==> src/rtl/shift_sequencer.sv <==
// Sequencer in front of the 32-bit combinational shifter: latches a request, drives the
// shifter for one or two passes, and holds the registered result for writeback.
module shift_sequencer #(
    parameter int WIDTH = 32,
    parameter int SHW   = 5
) (
    input  logic             CLK,
    input  logic             N_RST,
    input  logic             IN_VALID,
    output logic             IN_READY,
    input  logic [WIDTH-1:0] A,
    input  logic [SHW-1:0]   AMT,
    input  logic [2:0]       OP,
    output logic [WIDTH-1:0] SH_IN,
    output logic [SHW-1:0]   SH_SHFT,
    output logic [1:0]       SH_SEL,
    output logic             SH_ARITH,
    input  logic [WIDTH-1:0] SH_OUT,
    output logic             OUT_VALID,
    input  logic             OUT_READY,
    output logic [WIDTH-1:0] RESULT
);

    typedef enum logic [1:0] {
        S_IDLE  = 2'd0,
        S_PASS1 = 2'd1,
        S_PASS2 = 2'd2,
        S_DONE  = 2'd3
    } state_e;

    typedef enum logic [2:0] {
        OP_SLL    = 3'd0,
        OP_SRL    = 3'd1,
        OP_SRA    = 3'd2,
        OP_SEXT8  = 3'd3,
        OP_SEXT16 = 3'd4,
        OP_ROL    = 3'd5,
        OP_ROR    = 3'd6,
        OP_RSVD   = 3'd7
    } op_e;

    typedef enum logic [1:0] {
        SEL_LEFT   = 2'd0,
        SEL_RIGHT  = 2'd1,
        SEL_SEXT8  = 2'd2,
        SEL_SEXT16 = 2'd3
    } sel_e;

    typedef struct packed {
        logic [WIDTH-1:0] in;
        logic [SHW-1:0]   shft;
        sel_e             sel;
        logic             arith;
    } sh_ctrl_t;

    state_e           state_q, state_d;
    op_e              op_q, op_d;
    logic [WIDTH-1:0] a_q, a_d;
    logic [SHW-1:0]   amt_q, amt_d;
    logic [WIDTH-1:0] acc_q, acc_d;
    sh_ctrl_t         sh;
    logic             is_rotate;

    assign is_rotate = (op_q == OP_ROL) || (op_q == OP_ROR);

    // NOTE: every signal written here gets a default first, so no path leaves one
    // unassigned and no latch is inferred.
    always_comb begin
        state_d   = state_q;
        op_d      = op_q;
        a_d       = a_q;
        amt_d     = amt_q;
        acc_d     = acc_q;
        sh        = '0;
        IN_READY  = 1'b0;
        OUT_VALID = 1'b0;

        unique case (state_q)
            S_IDLE: begin
                IN_READY = 1'b1;
                if (IN_VALID) begin
                    a_d     = A;
                    amt_d   = AMT;
                    // The reserved encoding is folded to SLL at capture time.
                    op_d    = (op_e'(OP) == OP_RSVD) ? OP_SLL : op_e'(OP);
                    state_d = S_PASS1;
                end
            end

            S_PASS1: begin
                sh.in   = a_q;
                sh.shft = amt_q;
                case (op_q)
                    OP_SLL:    sh.sel = SEL_LEFT;
                    OP_SRL:    sh.sel = SEL_RIGHT;
                    OP_SRA: begin
                        sh.sel   = SEL_RIGHT;
                        sh.arith = 1'b1;
                    end
                    OP_SEXT8:  sh.sel = SEL_SEXT8;
                    OP_SEXT16: sh.sel = SEL_SEXT16;
                    OP_ROL:    sh.sel = SEL_LEFT;
                    OP_ROR:    sh.sel = SEL_RIGHT;
                    default:   sh.sel = SEL_LEFT;
                endcase
                acc_d   = SH_OUT;
                state_d = (is_rotate && (amt_q != '0)) ? S_PASS2 : S_DONE;
            end

            S_PASS2: begin
                // Second half of a rotate: shift the other way by (WIDTH - AMT) mod WIDTH.
                sh.in   = a_q;
                sh.shft = ~amt_q + 1'b1;
                sh.sel  = (op_q == OP_ROL) ? SEL_RIGHT : SEL_LEFT;
                acc_d   = acc_q | SH_OUT;
                state_d = S_DONE;
            end

            S_DONE: begin
                OUT_VALID = 1'b1;
                if (OUT_READY) begin
                    state_d = S_IDLE;
                end
            end

            default: state_d = S_IDLE;
        endcase
    end

    // NOTE: state registers use non-blocking assignments so every flop samples the
    // pre-edge value of its neighbours, matching the hardware.
    always_ff @(posedge CLK) begin
        if (!N_RST) begin
            state_q <= S_IDLE;
            op_q    <= OP_SLL;
            a_q     <= '0;
            amt_q   <= '0;
            acc_q   <= '0;
        end else begin
            state_q <= state_d;
            op_q    <= op_d;
            a_q     <= a_d;
            amt_q   <= amt_d;
            acc_q   <= acc_d;
        end
    end

    assign SH_IN    = sh.in;
    assign SH_SHFT  = sh.shft;
    assign SH_SEL   = sh.sel;
    assign SH_ARITH = sh.arith;
    assign RESULT   = acc_q;

endmodule

==> config.mk <==
export PLATFORM = ihp-sg13g2
export DESIGN_NAME = shift_sequencer
export DESIGN_NICKNAME = d
export VERILOG_FILES = /design/src/rtl/shift_sequencer.sv
export SDC_FILE = /design/constraint.sdc
export NUM_CORES = 1
export LEC_CHECK = 0
export ABC_AREA = 1
export BUFFER_PORTS_ARGS = -buffer_cell sg13g2_buf_2
export CAP_MARGIN = 20
export CORE_ASPECT_RATIO = 0.7
export CORE_MARGIN = 18
export CORE_UTILIZATION = 53
export DETAILED_ROUTE_END_ITERATION = 10
export PLACE_DENSITY = 0.87
export SETUP_SLACK_MARGIN = 0.4
export SLEW_MARGIN = 20
export SYNTH_ARGS = -nofsm -noshare
export SYNTH_HDL_FRONTEND = slang
export SYNTH_SLANG_ARGS = --single-unit
==> constraint.sdc <==
create_clock -name CLK -period 2.3 [get_ports CLK]
set_input_delay 0.345 -clock CLK [delete_from_list [all_inputs] [get_ports CLK]]
set_output_delay 0.345 -clock CLK [all_outputs]
set_load 0.005 [all_outputs]
==> run summary, run 1 <==
Root Buffer: buf_4
Worst Hold End: RESULT[26]
area of the core: 11180 µm²
dpl ws: 0.7473 ns
fillers: 491
clock power share: 26.4%
vias in the first global route: 3245
Buffers on Ports: 149
CP Launch Type: flip-flop
Metal3 wire length: 5.648 mm
Yosys warnings: 1
Post-Synthesis Cells: 376
mean routed wirelength per cell: 22.14 µm
syn avg cell area: 16.45 µm²
setup bufs post-CTS: 0
Max-slew headroom: 92.60%
worst path arrival time: 1.38 ns
final max-slew violation count: 0
Peak VDD IR: 3.181 mV
CP peak stage delay: 0.22 ns
DRT Pass-1 Iters: 4
Tmin final: 1.727 ns
Hold Buf Count CTS: 0
clk sinks: 74
Post-route DRC: 0
max-fanout violation count: 1
Worst Hold Depth: 3
hpwl dp: 11.46 mm
Max Fanout on Critical Path: 8
largest cells by area after synthesis: dfrbpq_1 (59%), nor2_1 (8.1%), a21oi_1 (7.3%), o21ai_1 (6.6%), a22oi_1 (5.6%)
Critical Path Stages: 8
Logic pwr share: 13.9%
post-synthesis sequential area ratio: 58.64%
Routed Wire Length: 13.93 mm
Top FF cell, synth: dfrbpq_1
Pint: 2.637 mW
reg2reg start: state_q[0]
total gr overflow: 0
Synth cell types: 21
CP Cell Sequence: nor2b_1 -> inv_1 -> nand2_2 -> inv_4 -> buf_1 -> buf_1 -> nor2_1 -> buf_2
vias after detailed routing: 3227
final worst slack: 0.5733 ns
Crit-path slowest cell: dfrbpq_1
Register Area: 3627 µm²
clock latency on the worst-skew pair: 0.33 ns
die width: 165.1 µm
CTS tree: built
run status: finished, violations left
Yosys reg bits: 74
Crit Path Class: flip-flop to output pin
Hold Crit Start: SH_OUT[26]
Tap Count: 0
failing checks: fanout limit
compound-gate portion of the synthesized area: 19.56%
Setup Skew: 0.01127 ns
first-pass GRT wire length: 20.72 mm
num ports: 150
Multi-input gate area: 1949 µm²
switching share of power: 19.75%
Cell Area, Synth: 6183 µm²
PwrDens: 389.5 nW/µm²
fraction of layout cells with a size suffix above 1: 27.82%
WP buf/inv: 5
switching component of the power: 0.6489 mW
Max Root-Sink Buffers: 2
all-layer global routing usage: 8.839%
post-route ant nets: 0
most frequent CP cell: buf_1
final period utilization: 75.08%
Fin Setup TNS: 0 ns
Die Y-Extent: 126.4 µm
post-synthesis mux area share: 0%
xor/xnor share of the synthesized area: 0%
initial antenna violation count: 0
Tightest Pin Transition: 0.1856 ns
CTS clk-pin slew, worst paths: 0.03 ns
worst r2r dst: a_q[9]
DR vias/cell: 5.130
Synth area leader: dfrbpq_1
largest net degree at the start of global routing: 17
CP Data Required Time: 1.96 ns
main combinational cell family by area after synthesis: compound AO/OA/AOI/OAI gates
Hold Vio Cnt, Final: 0
Leak Pwr: 228.2 nW
cell family with most CP delay: buffers and inverters
Synth-to-Final Area Change: 36.44%
R2R setup slack: 1.07 ns
RSZ-0062 raised after global routing: false
Final nets: 701
Metal2 WL: 8.042 mm
Final setup viols: 0
ANT cells: 0
CP endpoint kind: output pin
starting density of the core: 55.29%
Seq pwr share: 59.7%
CTS H-tree depth: 4
Highest Clock Rate: 579.1 MHz
Hold WC Path Type: primary input to flip-flop
total CTS buffers: 17
hold slack: 0.2057 ns
MaxCap Viol Count: 0
DR iter-0 viols: 203
Simple-Gate Fraction of Synth Area: 11.89%
die area: 20860 µm²
# rows: 23
Metal4 WL: 236 µm
post-synth top area share: 58.64%
Worst R2R Path Depth: 7
Final Wtd Congestion: 0.5401
[power by group through the flow]
stage | clock network (mW) | logic, mW | registers, mW
detailed placement | 0 | 0.451 | 1.98
floorplan | 0 | 0.277 | 1.97
global placement | 0 | 0.433 | 1.97
CTS | 0.884 | 0.454 | 1.96
finish | 0.866 | 0.458 | 1.96
global route | 0.943 | 0.509 | 1.97
[placed cells by master (no fill, tap or decap)]
master	netlist	routed
and3_1	1	1
a22oi_1	32	32
buf_1	11	33
nand2_1	12	11
inv_4	3	3
nor2_2	2	2
nand3_1	1	1
nor3_1	6	6
buf_8	4	16
buf_2	5	150
dfrbpq_1	74	73
o21ai_1	45	45
buf_4	6	1
nor2_1	69	69
dfrbpq_2	0	1
inv_1	49	55
nor2b_1	2	2
nand4_1	1	1
nand2b_1	1	1
nand2_2	1	2
a21oi_1	50	50
tiehi	1	74
[cell families (layout without fill, tap and decap cells)]
family | count (synthesis) | in the layout
AND/OR/NAND/NOR | 96 | 96
other | 1 | 74
AO/OA/AOI/OAI | 127 | 127
flip-flops | 74 | 74
buffers and inverters | 78 | 258
[layer usage]
layer / global-route usage, % / vias up / part of all wire, %
Metal1: - / 1733 / -
Metal5: 0 / - / 0
Metal2: 23.62 / 1444 / 58
Metal3: 12.92 / 50 / 41
Metal4: 0 / 0 / 1.7
[area by class of cell]
cell class | instances | area share (%)
multi-input cells | 223 | 23.10
tie cells | 74 | 6.366
clock inverters | 6 | 0.3871
repair buffers | 183 | 18.97
clock buffers | 17 | 4.645
flip-flops and latches | 74 | 42.99
inverters | 52 | 3.548
[metrics by stage]
stage	std cells	total power, mW	utilization, %	area [µm²]
after floorplan	449	2.247	-	6713
after global placement	606	2.406	71.58	8005
after detailed placement	606	2.429	71.58	8005
after CTS	629	3.299	75.41	8433
after global routing	629	3.421	75.44	8437
final	629	3.286	75.44	8437
[sequential cells by signal, indices dropped and copies added, names as in the netlist]
| signal | count |
|---|---|
| a_q | 32 |
| amt_q | 5 |
| state_q | 2 |
| op_q | 3 |
| RESULT | 32 |
[synth_stat cells, types with 2 or more instances]
cell and instances:
dfrbpq_1 74, nor2_1 69, a21oi_1 50, inv_1 49, o21ai_1 45, a22oi_1 32, nand2_1 12, buf_1 11
buf_4 6, nor3_1 6, buf_2 5, buf_8 4, inv_4 3, nor2_2 2, nor2b_1 2
[repair_timing]
action                     CTS  global route
gates resized for setup      1             2
gates cloned                 0             0
setup endpoints to repair    3            14
[worst min-delay path, delay by kind of cell]
kind | cells | cell delay, ns
buffers and inverters | 1 | 0.06
AOI/OAI and AO/OA | 1 | 0.06
and+or+nand+nor | 1 | 0.04
[how the worst max path moves through the flow]
| stage | start | end |
|---|---|---|
| after floorplan | state_q[0] | SH_SHFT[2] |
| after global placement | state_q[0] | SH_IN[2] |
| after detailed placement | state_q[0] | SH_IN[6] |
| after CTS | state_q[0] | SH_IN[6] |
| after global routing | state_q[1] | SH_IN[6] |
| final | state_q[1] | SH_IN[25] |
No activity file was read; power rests on OpenSTA's default activity.
==> run 2: changes to the inputs <==
CORE_UTILIZATION = 50   (was 53)
PLACE_DENSITY = 0.82   (was 0.87)
clock period = 1.7 ns   (was 2.3 ns; I/O delays follow)
==> run 2 against run 1 <==
The flow still finishes with violations (fanout limit). Combinational power rose by 71%. Clock power rose by 37%. Total power rose by 41%. Non-clock buffer count rose by 17. Die area rose by 4.5%. Sequential power rose by 36%. Final area rose by 5.8%. Worst hold slack got worse by 0.094 ns. Flip-flop and latch count did not move. Largest cell class unchanged. Largest power group unchanged. Highest routed layer unchanged.
==> run summary, run 2 (synthesis results as in run 1) <==
Metal4 WL: 357 µm (+51%)
vias in the first global route: 3449 (+6.3%)
all-layer global routing usage: 8.998% (+0.16 points)
commonest non-fill, non-tap cell in the layout: buf_2
num ports: 150 (unchanged)
Hold WC Path Type: primary input to flip-flop
Crit-path slowest cell: dfrbpq_2
DR iter-0 viols: 166 (-18%)
switching component of the power: 0.9428 mW (+45%)
CP peak stage delay: 0.20 ns (-0.02 ns)
first-pass GRT wire length: 22.03 mm (+6.3%)
Max Root-Sink Buffers: 2 (unchanged)
RSZ-0062 raised after global routing: true
Tap Count: 0 (unchanged)
Routed Wire Length: 14.84 mm (+6.5%)
post-layout instance area: 8925 µm² (+5.8%)
switching share of power: 20.38% (+0.63 points)
ANT cells: 0 (unchanged)
largest net degree at the start of global routing: 17 (unchanged)
die area: 21800 µm² (+4.5%)
DR vias/cell: 5.105 (-0.49%)
Logic pwr share: 16.9% (+3.0 points)
DRT Pass-1 Iters: 4 (unchanged)
Final Wtd Congestion: 0.5283 (-2.2%)
placed cells: 609 (+0.50%)
failing checks: fanout limit
starting density of the core: 51.45% (-3.8 points)
clock power share: 25.6% (-0.8 points)
Hold Buf Count CTS: 0 (unchanged)
total CTS buffers: 17 (unchanged)
PwrDens: 518.3 nW/µm² (+33%)
clock latency on the worst-skew pair: 0.33 ns (about the same)
post-route ant nets: 0 (unchanged)
cell family with most CP delay: buffers and inverters
CP Launch Type: flip-flop
Hold Vio Cnt, Final: 0 (unchanged)
Final nets: 718 (+2.4%)
Tmin final: 1.361 ns
CP endpoint kind: output pin
mean routed wirelength per cell: 22.96 µm (+3.7%)
run status: finished, violations left
Synth-to-Final Area Change: 44.34%
placed cell areas: 8031 µm² (+0.32%)
# rows: 24 (+4.3%)
MaxCap Viol Count: 0 (unchanged)
CP Data Required Time: 1.44 ns (-0.52 ns)
total gr overflow: 0 (unchanged)
Crit Path Class: flip-flop to output pin
CTS clk-pin slew, worst paths: 0.03 ns (about the same)
worst path arrival time: 1.11 ns (-0.27 ns)
Max-slew headroom: 92.26% (-0.34 points)
max-fanout violation count: 1 (unchanged)
Leak Pwr: 255.6 nW (+12%)
vias after detailed routing: 3298 (+2.2%)
Max Fanout on Critical Path: 8 (unchanged)
Setup Skew: 0.002049 ns (-0.009223 ns)
final period utilization: 80.08%
clk sinks: 74 (unchanged)
Pint: 3.683 mW (+40%)
fraction of layout cells with a size suffix above 1: 36.07% (+8.2 points)
final max-slew violation count: 0 (unchanged)
die width: 168.9 µm (+2.3%)
Metal2 WL: 8.478 mm (+5.4%)
CP Cell Sequence: nor2b_2 -> inv_2 -> nand2_2 -> inv_4 -> buf_16 -> nor3_2 -> buf_2
initial antenna violation count: 0 (unchanged)
hpwl dp: 11.72 mm (+2.2%)
Finished Layout Cells: 646 (+2.7%)
Metal3 wire length: 5.999 mm (+6.2%)
area of the core: 12020 µm² (+7.5%)
CTS tree: built
Post-route DRC: 0 (unchanged)
Root Buffer: buf_4
Final setup viols: 0 (unchanged)
CTS H-tree depth: 4 (unchanged)
Tightest Pin Transition: 0.1941 ns (+0.008448 ns)
Fin Setup TNS: 0 ns (unchanged)
WP buf/inv: 4 (-1)
Die Y-Extent: 129.0 µm (+2.1%)
Highest Clock Rate: 734.6 MHz
Seq pwr share: 57.4% (-2.3 points)
Peak VDD IR: 9.633 mV (+200%)
Buffers on Ports: 149 (unchanged)
most frequent cells in the layout: buf_2 (163), tiehi (74), dfrbpq_1 (70)
## run 2: cell count changes in the layout (fill, tap and decap cells not counted), sizes merged
cell,delta
buf,+17
## run 2: tightest hold or removal path, stage by stage
cell and delay (ns):
buf_2 0.08, o21ai_1 0.04, a21oi_1 0.03
## run 2: cell type report
cell class | instances | area, µm²
Fill cell | 551 | 3094
Tie cell | 74 | 537.1
Inverter | 52 | 301.2
Clock inverter | 6 | 32.66
Sequential cell | 74 | 3632
Clock buffer | 17 | 391.9
Multi-Input combinational cell | 223 | 2092
Timing Repair Buffer | 200 | 1938
## run 2: final timing paths
kind / start / to / slack, ns / cells past startpoint
setup reg to reg: state_q[0] / RESULT[13] / 0.49 / 9
hold reg to reg: a_q[11] / a_q[11] / 0.30 / 2
hold / removal: N_RST / a_q[13] / 0.11 / 3
setup / recovery: state_q[1] / SH_SHFT[1] / 0.34 / 7
## run 2: through the flow
stage / util, % / hold slack [ns] / total power, mW / setup slack, ns
floorplan: - / 0.2688 / 3.039 / 0.7017
global placement: 66.82 / 0.2813 / 3.263 / 0.3999
detailed placement: 66.82 / 0.2856 / 3.290 / 0.3035
CTS: 73.45 / 0.09928 / 4.614 / 0.3751
global route: 74.26 / 0.08741 / 4.812 / 0.2522
finish: 74.26 / 0.1119 / 4.626 / 0.3387
## run 2: layer usage
layer | global-route usage [%] | part of all wire [%]
Metal2 | 23.95 | 57
Metal3 | 13.54 | 40
Metal4 | 0 | 2.4
Metal5 | 0 | 0
## run 2: power groups by stage
stage	clock [mW]	combinational, mW	sequential, mW
after detailed placement	0	0.613	2.68
after global placement	0	0.592	2.67
final	1.19	0.784	2.66
after global routing	1.28	0.863	2.67
after floorplan	0	0.375	2.66
after CTS	1.21	0.751	2.65
## run 2: timing repair
item                                    CTS  global route
gates resized for setup                  52            20
gates cloned                              0             0
setup buffers                             8             6
endpoints found under the setup margin   46            65
pin swaps                                 5             7
==> run 3: changes to the inputs <==
CORE_UTILIZATION = 45   (was 50)
PLACE_DENSITY = 0.78   (was 0.82)
clock period = 1.2 ns   (was 1.7 ns; I/O delays follow)
==> run 3 against run 2 <==
The flow finishes with violations (fanout limit, setup timing). Worst hold slack got worse by 0.033 ns. Final area increased by 15%. Cell count up 3.7%. Largest cell class unchanged. Sequential power rose by 42%. Die area grew 8.3%.
==> run summary, run 3 (synthesis results as in run 1) <==
MaxCap Viol Count: 0 (unchanged)
Final Wtd Congestion: 0.5250 (-0.62%)
CP endpoint kind: output pin
CTS H-tree depth: 4 (unchanged)
CP peak stage delay: 0.22 ns (+0.02 ns)
most frequent CP cell: inv_4
PwrDens: 792.8 nW/µm² (+53%)
Crit-path slowest cell: dfrbpq_2
DR vias/cell: 5.291 (+3.6%)
Hold Buf Count CTS: 0 (unchanged)
clock latency on the worst-skew pair: 0.29 ns (-0.04 ns)
total gr overflow: 0 (unchanged)
final max-slew violation count: 0 (unchanged)
DRT Pass-1 Iters: 4 (unchanged)
WP buf/inv: 6 (+2)
dpl ws: 0.05729 ns (-0.2462 ns)
Leak Pwr: 291.1 nW (+14%)
Max Fanout on Critical Path: 6 (-2)
Highest Clock Rate: 756.0 MHz
Pwr Total: 8.149 mW (+76%)
Multi-input gate area: 2143 µm² (+2.4%)
post-route ant nets: 0 (unchanged)
Buffers on Ports: 149 (unchanged)
largest net degree at the start of global routing: 17 (unchanged)
Post-route DRC: 0 (unchanged)
die width: 176.1 µm (+4.3%)
failing checks: fanout limit, setup timing
max-fanout violation count: 1 (unchanged)
vias after detailed routing: 3545 (+7.5%)
RSZ-0062 raised after global routing: true
final period utilization: 110.2%
CP Launch Type: flip-flop
cell family with most CP delay: buffers and inverters
Metal2 WL: 9.432 mm (+11%)
Setup Skew: 0.004801 ns (+0.002752 ns)
Peak VDD IR: 10.21 mV (+6.0%)
Tightest Pin Transition: 0.1758 ns (-0.01828 ns)
total CTS buffers: 17 (unchanged)
Max-slew headroom: 92.99% (+0.73 points)
num ports: 150 (unchanged)
Synth-to-Final Area Change: 66.23%
Hold Vio Cnt, Final: 0 (unchanged)
all-layer global routing usage: 8.991% (about the same)
Register Area: 3631 µm² (about the same)
Final setup viols: 40 (+40)
area of the core: 13200 µm² (+9.8%)
clk sinks: 74 (unchanged)
fillers: 502 (-8.9%)
run status: finished, violations left
hpwl dp: 11.67 mm (-0.43%)
worst path arrival time: 1.14 ns (+0.03 ns)
Root Buffer: buf_8
fraction of layout cells with a size suffix above 1: 40.75% (+4.7 points)
Finished Layout Cells: 670 (+3.7%)
Metal3 wire length: 6.873 mm (+15%)
vias in the first global route: 3544 (+2.8%)
starting density of the core: 46.85% (-4.6 points)
Crit Path Class: flip-flop to output pin
die area: 23610 µm² (+8.3%)
# rows: 25 (+4.2%)
CP Data Required Time: 1.02 ns (-0.42 ns)
commonest non-fill, non-tap cell in the layout: buf_2
Hold WC Path Type: primary input to flip-flop
ANT cells: 0 (unchanged)
Metal4 WL: 879 µm (+150%)
Tmin final: 1.323 ns
Max Root-Sink Buffers: 2 (unchanged)
most frequent cells in the layout: buf_2 (158), tiehi (74), dfrbpq_1 (71)
Core Util, Final: 77.87% (+3.6 points)
DR iter-0 viols: 199 (+20%)
initial antenna violation count: 0 (unchanged)
CTS tree: built
CP Cell Sequence: inv_4 -> nor2_2 -> inv_4 -> nand2_2 -> inv_4 -> buf_16 -> buf_4 -> nor2_2 -> buf_2
Final nets: 742 (+3.3%)
first-pass GRT wire length: 23.69 mm (+7.5%)
Tap Count: 0 (unchanged)
final worst slack: -0.1228 ns (-0.4615 ns)
mean routed wirelength per cell: 25.70 µm (+12%)
CTS clk-pin slew, worst paths: 0.03 ns (about the same)
placed cells: 616 (+1.1%)
Die Y-Extent: 134.1 µm (+3.9%)
Routed Wire Length: 17.22 mm (+16%)
## run 3: cell count changes in the layout (fill, tap and decap cells not counted), sizes merged
cell | previous run | this run
buf | 217 | 241
## run 3: final timing paths
check	startpoint	end	slack [ns]	cells after the start
hold / removal	SH_OUT[3]	RESULT[3]	0.08	3
hold reg to reg	a_q[0]	a_q[0]	0.29	2
setup / recovery	state_q[0]	SH_IN[27]	-0.12	9
setup reg to reg	state_q[0]	a_q[14]	0.09	9
## run 3: metrics by stage
stage	instance area, µm²	TNS, ns	hold slack (ns)
after floorplan	6877	0	0.2688
after global placement	8226	0	0.2851
after detailed placement	8226	0	0.2851
after CTS	9914	-0.4798	0.05383
after global routing	10280	-6.180	0.05963
final	10280	-2.795	0.07843
## run 3: cell type report
| class | instances | area share, % |
|---|---|---|
| clock buffer | 17 | 7.290 |
| clock inverter | 6 | 0.3177 |
| inverter | 52 | 3.001 |
| multi-input combinational | 223 | 20.85 |
| sequential | 74 | 35.32 |
| tie | 74 | 5.225 |
| timing repair buffer | 224 | 28.00 |
## run 3: worst register-to-register path, delay by kind of cell, from the launching register on
kind	cells	stage delay, ns
buffers and inverters	5	0.42
flip-flops	1	0.21
AND/OR/NAND/NOR	2	0.19
AO/OA/AOI/OAI	2	0.16
## run 3: timing repair
item / in CTS / in global routing
setup buffers: 25 / 6
gates resized for setup: 96 / 32
endpoints found under the setup margin: 113 / 116
hold endpoints to repair: 0 / 0
pin swaps: 23 / 36
## run 3: metal layers
metal | vias up | share of wire, % | global-route usage [%]
Metal5 | - | 0.22 | 0
Metal4 | 4 | 5.1 | 0.1374
Metal3 | 104 | 40 | 13.35
Metal2 | 1620 | 55 | 23.84
Metal1 | 1817 | - | -
## run 3: report_power, final
part | internal (mW) | switching [mW]
Sequential | 3.69 | 0.0886
Combinational | 0.817 | 0.706
Clock | 2.01 | 0.845
Total | 6.51 | 1.64
